File: src/rtl/seg7_pkg.sv
// Shared constants for the 4-digit 7-segment scan driver: blank/off codes,
// the hex-to-segment table (gfedcba, active low) and the idx-to-anode decode.
package seg7_pkg;

  localparam logic [6:0] SEG_BLANK = 7'b1111111;
  localparam logic [3:0] AN_OFF    = 4'b1111;

  // Entry n is the active-low pattern for hex digit n.
  localparam logic [15:0][6:0] SEG_TABLE = {
    7'b0001110,  // F
    7'b0000110,  // E
    7'b0100001,  // d
    7'b1000110,  // C
    7'b0000011,  // b
    7'b0001000,  // A
    7'b0010000,  // 9
    7'b0000000,  // 8
    7'b1111000,  // 7
    7'b0000010,  // 6
    7'b0010010,  // 5
    7'b0011001,  // 4
    7'b0110000,  // 3
    7'b0100100,  // 2
    7'b1111001,  // 1
    7'b1000000   // 0
  };

  // One-cold anode select: only the addressed digit's anode is pulled low.
  function automatic logic [3:0] an_decode(input logic [1:0] idx);
    logic [3:0] sel;
    sel = 4'b0001 << idx;
    return ~sel;
  endfunction

endpackage

File: src/rtl/seg7_hexdec.sv
// Combinational hex nibble to active-low 7-segment pattern lookup.
module seg7_hexdec
  import seg7_pkg::*;
(
  input  logic [3:0] i_nib,
  output logic [6:0] o_seg
);

  assign o_seg = SEG_TABLE[i_nib];

endmodule

File: src/rtl/seg7_scan.sv
// Time-multiplexed driver for a 4-digit common-anode 7-segment display.
// A shadow register holds the displayed value; one digit is lit per
// SCAN_DIV-cycle slot, outputs registered one cycle after (idx, shadow).
// Optional feature: define SEG7_LZ_BLANK_EN for leading-zero blanking.
module seg7_scan
  import seg7_pkg::*;
#(
  parameter int SCAN_DIV = 100000,
  parameter int DIV_W    = 17
) (
  input  logic        clk,
  input  logic        rst,
  input  logic [15:0] value,
  input  logic [3:0]  dp,
  input  logic        load,
  output logic [3:0]  an,
  output logic [6:0]  seg,
  output logic        dp_n
);

  logic [DIV_W-1:0] r_div_cnt;
  logic [1:0]       r_idx;
  logic [15:0]      r_shadow_val;
  logic [3:0]       r_shadow_dp;
  logic [3:0]       r_an;
  logic [6:0]       r_seg;
  logic             r_dp_n;

  logic             w_tick;
  logic [3:0]       w_nib;
  logic [6:0]       w_seg_dec;
  logic [6:0]       w_seg_next;

  assign w_tick = (r_div_cnt == DIV_W'(SCAN_DIV - 1));
  assign w_nib  = r_shadow_val[{r_idx, 2'b00} +: 4];

  // Prescaler: one tick per digit slot.
  always_ff @(posedge clk) begin
    if (rst)         r_div_cnt <= '0;
    else if (w_tick) r_div_cnt <= '0;
    else             r_div_cnt <= r_div_cnt + 1'b1;
  end

  // Digit ring counter 0,1,2,3,0... advancing on tick.
  always_ff @(posedge clk) begin
    if (rst)         r_idx <= 2'd0;
    else if (w_tick) r_idx <= r_idx + 2'd1;
  end

  // Shadow capture, independent of the scan phase.
  always_ff @(posedge clk) begin
    if (rst) begin
      r_shadow_val <= 16'h0000;
      r_shadow_dp  <= 4'b0000;
    end else if (load) begin
      r_shadow_val <= value;
      r_shadow_dp  <= dp;
    end
  end

  seg7_hexdec u_hexdec (
    .i_nib (w_nib),
    .o_seg (w_seg_dec)
  );

`ifdef SEG7_LZ_BLANK_EN
  logic w_blank;

  // Blank a digit when it and every digit to its left are zero; digit 0 always shows.
  always_comb begin
    w_blank = 1'b0;
    case (r_idx)
      2'd3:    w_blank = (r_shadow_val[15:12] == 4'h0);
      2'd2:    w_blank = (r_shadow_val[15:8]  == 8'h00);
      2'd1:    w_blank = (r_shadow_val[15:4]  == 12'h000);
      default: w_blank = 1'b0;
    endcase
  end

  assign w_seg_next = w_blank ? SEG_BLANK : w_seg_dec;
`else
  assign w_seg_next = w_seg_dec;
`endif

  // Registered outputs: anode and segments move on the same edge, so no ghosting.
  always_ff @(posedge clk) begin
    if (rst) begin
      r_an   <= AN_OFF;
      r_seg  <= SEG_BLANK;
      r_dp_n <= 1'b1;
    end else begin
      r_an   <= an_decode(r_idx);
      r_seg  <= w_seg_next;
      r_dp_n <= ~r_shadow_dp[r_idx];
    end
  end

  assign an   = r_an;
  assign seg  = r_seg;
  assign dp_n = r_dp_n;

endmodule
File: config.mk
export PLATFORM = asap7
export DESIGN_NAME = seg7_scan
export DESIGN_NICKNAME = d
export VERILOG_FILES = /design/src/rtl/seg7_pkg.sv /design/src/rtl/seg7_hexdec.sv /design/src/rtl/seg7_scan.sv
export SDC_FILE = /design/constraint.sdc
export NUM_CORES = 1
export LEC_CHECK = 0
export BUFFER_PORTS_ARGS = -buffer_cell BUFx3_ASAP7_75t_R
export CAP_MARGIN = 20
export CORE_UTILIZATION = 50
export CORNER = TC
export DETAILED_ROUTE_END_ITERATION = 6
export PLACE_DENSITY_LB_ADDON = 0.15
export SLEW_MARGIN = 10
export SYNTH_ARGS = -nofsm -noshare
export SYNTH_HDL_FRONTEND = slang
export SYNTH_HIERARCHICAL = 1
export SYNTH_MINIMUM_KEEP_SIZE = 0
export SYNTH_SLANG_ARGS = --single-unit
File: constraint.sdc
# times in ps, capacitances in fF
create_clock -name clk -period 940 [get_ports clk]
set_clock_uncertainty 15 [all_clocks]
set_input_delay 47 -clock clk [delete_from_list [all_inputs] [get_ports clk]]
set_output_delay 47 -clock clk [all_outputs]
set_load 0.5 [all_outputs]
==> impl_metrics.tcl, run 1 <==
set metrics [dict create \
    cts_tree "built" \
    worstSetupPathDepth 8 \
    netSwitchingFraction 0.247 \
    portBuffers 34 \
    p_per_area_mw_per_mm2 2980 \
    maxCapViolations 0 \
    layout_commonest_cell "DFFHQNx1" \
    cts_resized 0 \
    power_frac_seq 0.577 \
    route.vias.total 2221 \
    end_kind "register" \
    cts_made_buffers 5 \
    crit_path_cell_trace "INVx1, OAI21x1, AO21x1, INVx1, AND2x2, AO32x1, AO21x2, OR2x2" \
    dp_cells 338 \
    hold_viol_final 0 \
    worstPathArrival_ps 444 \
    area_delta_synth_final_pct 17.0 \
    synth_cell_types 32 \
    worst-setup-path-type "register to register" \
    hold_path_class "input pin to register" \
    rows 30 \
    p_int_uw 89.8 \
    critPathRequiredTime_ps 984 \
    drtIter0Drc 45 \
    wl_um 515 \
    netlist_instances 259 \
    status "complete, no violations" \
    slew_headroom 0.537 \
    wl_per_cell_um 1.40 \
    rsz0062_at_grt "false" \
    tns_ps 0 \
    remaining_drc_errors 0 \
    fill_cells 362 \
    syn_area_per_cell_um2 0.132 \
    power.clock.fraction 0.272 \
    cpPeakStageDelay_ps 122 \
    clock_latency_ps 59 \
    cts_hold_buf 21 \
    finalCritPeriodShare 0.425 \
    gr-total-overflow 0 \
    layout_common_cells "DFFHQNx1 (51), BUFx3 (35), NAND2x1 (32), OA211x2 (29), INVx1 (28)" \
    synth_nets 282 \
    start_util 0.514 \
    htree_levels 2 \
    synth_area_um2 34.2 \
    grtUsageTotal 0.0632 \
    grt_pass1_wl_um 907 \
    cp-endpoint "seg[0]" \
    clkSlewWorstSetupHoldPaths_ps 46 \
    r2r_start "r_idx[0]" \
    drive_gt1_frac 0.414 \
    path_max_fanout 20 \
    cts_setup_buffers 0 \
    vias_per_cell 6.05 \
    dp_hpwl_um 371 \
    cp-startpoint "r_idx[0]" \
    final_cells 367 \
    power.switching_uw 29.4 \
    drt_first_pass_iters 4 \
    slowest_stage "DFFHQNx1" \
    num_antenna_cells 0 \
    reg2reg_to "seg[0]" \
    reg2reg_depth 8 \
    die-area_um2 105 \
    hp-start "rst" \
    ant_nets 0 \
    path_buf_inv 2 \
    min_period_ps 400 \
    seq_area_frac_synth 0.435 \
    ys_ff_latch 51 \
    die-height_um 10.3 \
    io_pins 35 \
    peakVddDrop_v 0.000675 \
    reg2reg_slack_ps 540 \
    nNetsFinal 329 \
    setup_viol 0 \
    fmax_ghz 2.50 \
    gp_congestion 0.544 \
    cts-root-buf "BUFx2" \
    worstMarginPinSlew_ps 148 \
    leakage_nw 34.6 \
    grt_pass1_vias 2151 \
    cp_top_family "compound AO/OA/AOI/OAI gates" \
    cp_common_cell "INVx1" \
    yosys_warnings 33 \
    die-width_um 10.3 \
    p_comb_frac 0.150 \
    cts.path.max_buffers 2 \
    cts_sinks 51 \
    slew_violations 0 \
    crit_path_start_kind "register" \
    core_area_um2 66.5 \
    grt_max_degree 41 \
]
-- synthesized netlist by cell type (all sizes together) --
cell | instances | area [µm²]
OAI21 | 12 | 1.40
MAJ | 1 | 0.131
OR4 | 5 | 0.510
AOI21 | 1 | 0.117
OR2 | 12 | 1.05
OR5 | 3 | 0.350
OA211 | 29 | 3.38
AND3 | 12 | 1.05
NOR3 | 1 | 0.160
AO32 | 1 | 0.117
NOR2 | 4 | 0.350
XOR2 | 4 | 0.642
NAND2 | 32 | 2.80
AOI211 | 1 | 0.175
OR3 | 10 | 0.875
DFFHQN | 51 | 14.9
BUF | 16 | 1.28
AO22 | 2 | 0.277
AO21 | 14 | 1.24
AO221 | 1 | 0.146
AND2 | 11 | 1.08
XNOR2 | 1 | 0.160
INV | 30 | 1.37
AO31 | 1 | 0.233
AND4 | 4 | 0.408
-- worst min-delay path by stage --
stage                               end  cells past startpoint  slack (ps)
after detailed placement   r_div_cnt[4]                      2          54
after global placement    r_div_cnt[16]                      2          54
final                          r_idx[1]                      3           9
after floorplan                   an[1]                      2          40
after CTS                      r_idx[1]                      3           7
after global routing           r_idx[1]                      3           7
-- final cells by class --
class	instances	area [µm²]	share of cell area
multi-input cells	162	16.7	0.416
clock inverters	1	0.0729	0.00182
flip-flops and latches	51	14.9	0.372
inverters	30	1.37	0.0343
well taps	60	1.75	0.0437
repair buffers	56	4.59	0.115
clock buffers	7	0.685	0.0171
-- cells by family after synthesis --
group                      Yosys count  share of synthesized area
AOI/OAI and AO/OA                   62                      0.207
xor gates and xnor gates             5                     0.0235
adders and majority gates            1                    0.00384
buffers and inverters               46                     0.0776
DFF                                 51                      0.435
and+or+nand+nor                     94                      0.253
-- worst min-delay path: cells and delay by family --
kind	cells	cell delay, ps
AO/OA/AOI/OAI	1	13
buffers and inverters	2	38
-- state kept, by name, indices dropped and copies added, names as in the netlist --
register / cells
an: 4
dp_n: 1
r_div_cnt: 17
r_idx: 2
r_shadow_dp: 4
r_shadow_val: 16
seg: 7
-- metrics by stage --
| stage | hold slack (ps) | util | worst slack (ps) | total power, mW | instance area, µm² |
|---|---|---|---|---|---|
| floorplan | 40.5 | - | 610 | 0.0841 | 34.2 |
| global placement | 53.8 | 0.567 | 555 | 0.0881 | 37.7 |
| detailed placement | 54.2 | 0.567 | 548 | 0.0883 | 37.7 |
| CTS | 6.98 | 0.602 | 543 | 0.120 | 40.0 |
| global route | 7.28 | 0.602 | 526 | 0.123 | 40.0 |
| finish | 9.37 | 0.602 | 540 | 0.119 | 40.0 |
-- per-layer routing --
metal,up-vias,track usage,routed length [µm]
M7,-,0,0
M6,0,0,0
M3,88,0.120,241
M1,974,-,-
M2,1143,0.145,221
M5,0,0.0187,13
M4,16,0.0243,38
-- power groups by stage --
stage,registers (mW),clock network [mW],logic (mW)
3_5_place_dp,0.0718,0,0.0165
5_1_grt,0.0691,0.0347,0.0189
2_1_floorplan,0.0715,0,0.0127
3_3_place_gp,0.0718,0,0.0164
4_1_cts,0.0689,0.0332,0.0180
6_report,0.0689,0.0325,0.0179
Power figures use the tool's default switching activity.
==> inputs of run 2 (changes only) <==
--- a/config.mk
+++ b/config.mk
@@ -5,6 +5,7 @@
 export SDC_FILE = /design/constraint.sdc
 export NUM_CORES = 1
 export LEC_CHECK = 0
+export ABC_AREA = 1
 export BUFFER_PORTS_ARGS = -buffer_cell BUFx3_ASAP7_75t_R
 export CAP_MARGIN = 20
 export CORE_UTILIZATION = 50
==> constraint.sdc (replaced) <==
# times in ps, capacitances in fF
create_clock -name clk -period 400 [get_ports clk]
set_clock_uncertainty 15 [all_clocks]
set_input_delay 20 -clock clk [delete_from_list [all_inputs] [get_ports clk]]
set_output_delay 20 -clock clk [all_outputs]
set_load 0.5 [all_outputs]
==> impl_metrics.tcl, run 2 <==
set metrics [dict create \
    io_pins 35 \
    drive_gt1_frac 0.485 \
    nNetsFinal 428 \
    synth-main-ff-cell "DFFHQNx1" \
    portBuffers 34 \
    synth.area.top_cells "DFFHQNx1 (36%), OA21x2 (9.2%), NOR2x1 (8.3%)" \
    fmax_ghz 2.96 \
    setup_viol 0 \
    wl_per_cell_um 1.35 \
    maxCapViolations 0 \
    critPathRequiredTime_ps 433 \
    drtIter0Drc 58 \
    area_delta_synth_final_pct 20.7 \
    ant_nets 0 \
    crit_path_cell_trace "INVx1, NOR2x1, AO22x1, AO21x1, INVx4, NOR2x2, NOR2x2, NAND2x2, NAND2x2, OR2x2" \
    busiest_layer "M2" \
    place_area_um2 44.1 \
    rsz0062_at_grt "false" \
    worstPathArrival_ps 371 \
    m2_usage 0.160 \
    grt_pass1_vias 2619 \
    grtUsageTotal 0.0689 \
    grt_max_degree 27 \
    yosysMostFrequentCell "DFFHQNx1" \
    fin_util 0.615 \
    peakVddDrop_v 0.00202 \
    largest_register_ffs 17 \
    cpPeakStageDelay_ps 72 \
    route.vias.total 2684 \
    yosys_warnings 33 \
    worstMarginPinSlew_ps 165 \
    cts_made_buffers 5 \
    path_max_fanout 7 \
    worst-setup-path-type "register to register" \
    status "complete, no violations" \
    hold_viol_final 0 \
    rows 33 \
    synthTopCellsByCount "DFFHQNx1 (51), INVx1 (41), NOR2x1 (39)" \
    use_m3 0.133 \
    seq_area_frac_synth 0.363 \
    remaining_drc_errors 0 \
    tns_ps 0 \
    min_period_ps 338 \
    htree_levels 2 \
    die-height_um 11.0 \
    die-area_um2 122 \
    synth_top_area_cell "DFFHQNx1" \
    synth_area_um2 40.9 \
    drt_first_pass_iters 2 \
    cts_tree "built" \
    num_antenna_cells 0 \
    end_kind "register" \
    cts-root-buf "BUFx2" \
    grt_pass1_wl_um 1130 \
    synth_nets 340 \
    gp_congestion 0.526 \
    vias_per_cell 5.69 \
    dp_hpwl_um 443 \
    slew_headroom 0.486 \
    largest-register "r_div_cnt" \
    async_flop_share 0 \
    crit_path_start_kind "register" \
    layout_common_cells "BUFx2 (68), DFFHQNx1 (51), INVx1 (41), NOR2x1 (39), OA21x2 (37)" \
    p_per_area_mw_per_mm2 5970 \
    layout_commonest_cell "BUFx2" \
    gr-total-overflow 0 \
    fin_area_um2 49.4 \
    clkSlewWorstSetupHoldPaths_ps 47 \
    netlist_instances 317 \
    ys_ff_latch 51 \
    cts_sinks 51 \
    start_util 0.510 \
    core_area_um2 80.4 \
    slew_violations 0 \
    finalCritPeriodShare 0.845 \
    hold_path_class "input pin to register" \
    leakage_nw 43.0 \
    use_m4 0.0214 \
    cts.path.max_buffers 2 \
    die-width_um 11.0 \
    yosysTopAreaCellShare 0.363 \
    synth_cell_types 35 \
    wl_um 637 \
    clock_latency_ps 59 \
    cts_resized 0 \
    syn_area_per_cell_um2 0.129 \
    slowest_stage "DFFHQNx1" \
]
run 2: cell types whose count changed after synthesis, moves of 7 or more:
cell / before / now
OR3x1: 10 / 3
NOR2x2: 0 / 9
NAND3x1: 0 / 7
OA211x2: 29 / 3
AOI21x1: 1 / 9
INVx1: 28 / 41
OA21x2: 0 / 37
NAND2x1: 32 / 25
AND3x1: 12 / 3
NOR2x1: 4 / 39
run 2: path summary, 6_finish.rpt:
path / to / depth (start not counted) / startpoint / slack (ps)
setup / recovery: seg[6] / 10 / r_idx[0] / 62
hold / removal: r_shadow_val[15] / 5 / value[15] / 9
setup reg to reg: seg[6] / 10 / r_idx[0] / 62
hold reg to reg: dp_n / 3 / r_shadow_dp[2] / 60
run 2: what timing repair did:
action	in CTS	in global routing
endpoints found under the hold margin	28	3
hold buffers	60	3
setup buffers	0	0
run 2: worst max-delay path: cells and delay by family (launching register included):
family,cells,cell delay [ps]
simple gates,6,103
flops,1,72
buf+inv,2,53
compound gates,2,82
run 2: kinds of logic (layout without fill, tap and decap cells):
| group | after synthesis | count (layout) | synth area share |
|---|---|---|---|
| compound gates | 78 | 78 | 0.203 |
| xor+xnor | 12 | 12 | 0.0474 |
| buf+inv | 66 | 155 | 0.108 |
| flops | 51 | 51 | 0.363 |
| simple gates | 110 | 110 | 0.279 |
run 2: per-layer routing:
| layer | up-vias | part of all wire | routed length, µm |
|---|---|---|---|
| M2 | 1410 | 0.44 | 280 |
| M7 | - | 0 | 0 |
| M5 | 0 | 0.031 | 20 |
| M4 | 20 | 0.061 | 39 |
| M3 | 90 | 0.47 | 297 |
| M6 | 0 | 0 | 0 |
| M1 | 1164 | - | - |
run 2: final cells by class:
| cell class | instances | area (µm²) |
|---|---|---|
| multi-input combinational | 200 | 21.7 |
| clock buffer | 7 | 0.685 |
| timing repair buffer | 99 | 7.80 |
| tap | 66 | 1.92 |
| sequential | 51 | 14.9 |
| fill | 414 | 30.9 |
| clock inverter | 1 | 0.0729 |
| inverter | 48 | 2.39 |
run 2: per-stage QoR:
stage | worst slack (ps) | hold slack (ps) | cells | power (mW)
2_1_floorplan | 92.0 | 15.7 | 317 | 0.206
3_3_place_gp | 75.2 | 28.1 | 401 | 0.214
3_5_place_dp | 69.4 | 27.6 | 401 | 0.214
4_1_cts | 61.2 | 0.338 | 469 | 0.297
5_1_grt | 48.2 | 6.21 | 472 | 0.303
6_report | 62.0 | 9.35 | 472 | 0.295
run 2: power breakdown:
part	internal, mW	switching, mW
Clock	0.0289	0.0481
Sequential	0.157	0.00312
Combinational	0.0332	0.0252
Total	0.219	0.0764
==> inputs of run 3 (changes only) <==
==> constraint.sdc (replaced) <==
# times in ps, capacitances in fF
create_clock -name clk -period 270 [get_ports clk]
set_clock_uncertainty 15 [all_clocks]
set_input_delay 13.5 -clock clk [delete_from_list [all_inputs] [get_ports clk]]
set_output_delay 13.5 -clock clk [all_outputs]
set_load 0.5 [all_outputs]
==> impl_metrics.tcl, run 3 (same netlist as run 2, synthesis figures left out) <==
set metrics [dict create \
    status "complete, but fails checks" \
    violations "negative setup slack" \
    clkSlewWorstSetupHoldPaths_ps 55 \
    largest-register "r_div_cnt" \
    hold_slack_ps 2.31 \
    place_area_um2 47.0 \
    cts_tree "built" \
    p_int_uw 354 \
    m3_wirelength_um 349 \
    cp-startpoint "r_idx[0]" \
    cts_sinks 51 \
    fin_area_um2 55.6 \
    setup_viol 7 \
    hp-start "value[1]" \
    drtIter0Drc 24 \
    drt_first_pass_iters 4 \
    final.setup.worst_slack_ps -26.6 \
    grt_pass1_wl_um 1230 \
    routed-wl-m4_um 40 \
    die-height_um 11.0 \
    worst-setup-path-type "register to register" \
    cts_made_buffers 5 \
    cts-root-buf "BUFx2" \
    wl_um 716 \
    crit_path_start_kind "register" \
    portBuffers 34 \
    largest_register_ffs 17 \
    clock_latency_ps 62 \
    leakage_nw 53.4 \
    peakVddDrop_v 0.00339 \
    cts.path.max_buffers 2 \
    r2r_start "r_idx[0]" \
    core_area_um2 80.4 \
    remaining_drc_errors 0 \
    layout_commonest_cell "BUFx2" \
    hold_viol_final 0 \
    gp_congestion 0.539 \
    grt_pass1_vias 2934 \
    dp_cells 431 \
    worstMarginPinSlew_ps 103 \
    end_kind "register" \
    wl_m2_um 303 \
    io_pins 35 \
    critPathRequiredTime_ps 305 \
    layout_common_cells "BUFx2 (91), BUFx3 (70), DFFHQNx1 (51), INVx1 (41)" \
    dp_slack_ps -24.4 \
    start_util 0.510 \
    slew_violations 0 \
    grt_max_degree 27 \
    area_delta_synth_final_pct 35.8 \
    dp_hpwl_um 467 \
    slew_headroom 0.678 \
    ant_nets 0 \
    power.switching_uw 125 \
    path_max_fanout 6 \
    fin_util 0.692 \
    rows 33 \
    route.vias.total 2942 \
    grtUsageTotal 0.0760 \
    num_antenna_cells 0 \
    die-area_um2 122 \
    p_comb_frac 0.215 \
    hold_path_class "input pin to register" \
    worstPathArrival_ps 332 \
    min_period_ps 297 \
    die-width_um 11.0 \
    power_frac_seq 0.494 \
    tns_ps -142 \
    final_cells 535 \
    p_per_area_mw_per_mm2 8600 \
    finalCritPeriodShare 1.10 \
    htree_levels 2 \
    power_uw 478 \
    vias_per_cell 5.50 \
    wl_per_cell_um 1.34 \
    maxCapViolations 0 \
    gr-total-overflow 0 \
    netSwitchingFraction 0.261 \
    power.clock.fraction 0.291 \
    rsz0062_at_grt "true" \
    drive_gt1_frac 0.567 \
    fmax_ghz 3.37 \
    nNetsFinal 491 \
]
-- run 3: changes by cell type in the layout (fill, tap and decap cells not counted), sizes merged --
cell     before  now
CKINVDC       0    1
BUF         106  168
-- run 3: path summary, 6_finish.rpt --
kind | slack (ps) | depth (start not counted) | endpoint
worst max-delay path | -27 | 10 | seg[6]
worst max register to register | -27 | 10 | seg[6]
worst min-delay path | 2 | 5 | r_shadow_val[1]
worst min register to register | 59 | 3 | dp_n
-- run 3: layout make-up --
| type | instances | area, µm² |
|---|---|---|
| clock inverter | 2 | 0.394 |
| fill | 386 | 24.7 |
| clock buffer | 6 | 0.802 |
| inverter | 48 | 2.39 |
| multi-input combinational | 200 | 21.9 |
| timing repair buffer | 162 | 13.3 |
| sequential | 51 | 14.9 |
| tap | 66 | 1.92 |
-- run 3: power by group through the flow --
stage | clock [mW] | sequential, mW | combinational, mW
2_1_floorplan | 0 | 0.246 | 0.0593
3_3_place_gp | 0 | 0.246 | 0.0754
3_5_place_dp | 0 | 0.247 | 0.0755
4_1_cts | 0.141 | 0.237 | 0.100
5_1_grt | 0.145 | 0.237 | 0.107
6_report | 0.139 | 0.236 | 0.103
-- run 3: routing by layer --
metal,part of all wire,global-route usage,vias up
M7,0,0,-
M6,0,0,0
M5,0.034,0.0235,0
M4,0.056,0.0237,21
M3,0.49,0.157,92
M2,0.42,0.165,1539
M1,-,-,1290
-- run 3: worst max-delay path: stages (launching register included) --
cell and delay [ps]:
DFFHQNx1 71, BUFx6f 28, AND2x4 19, AO22x2 25
OR3x1 29, BUFx6f 25, INVx8 10, AO21x2 22
NAND2x2 12, NAND2x2 11, OR2x2 18
-- run 3: repair_timing --
item	4_1_cts	5_1_grt
endpoints found under the hold margin	33	0
endpoints found under the setup margin	7	20
resized for setup	5	1
setup buffers	5	5
pin swaps	9	5
hold buffers	86	0
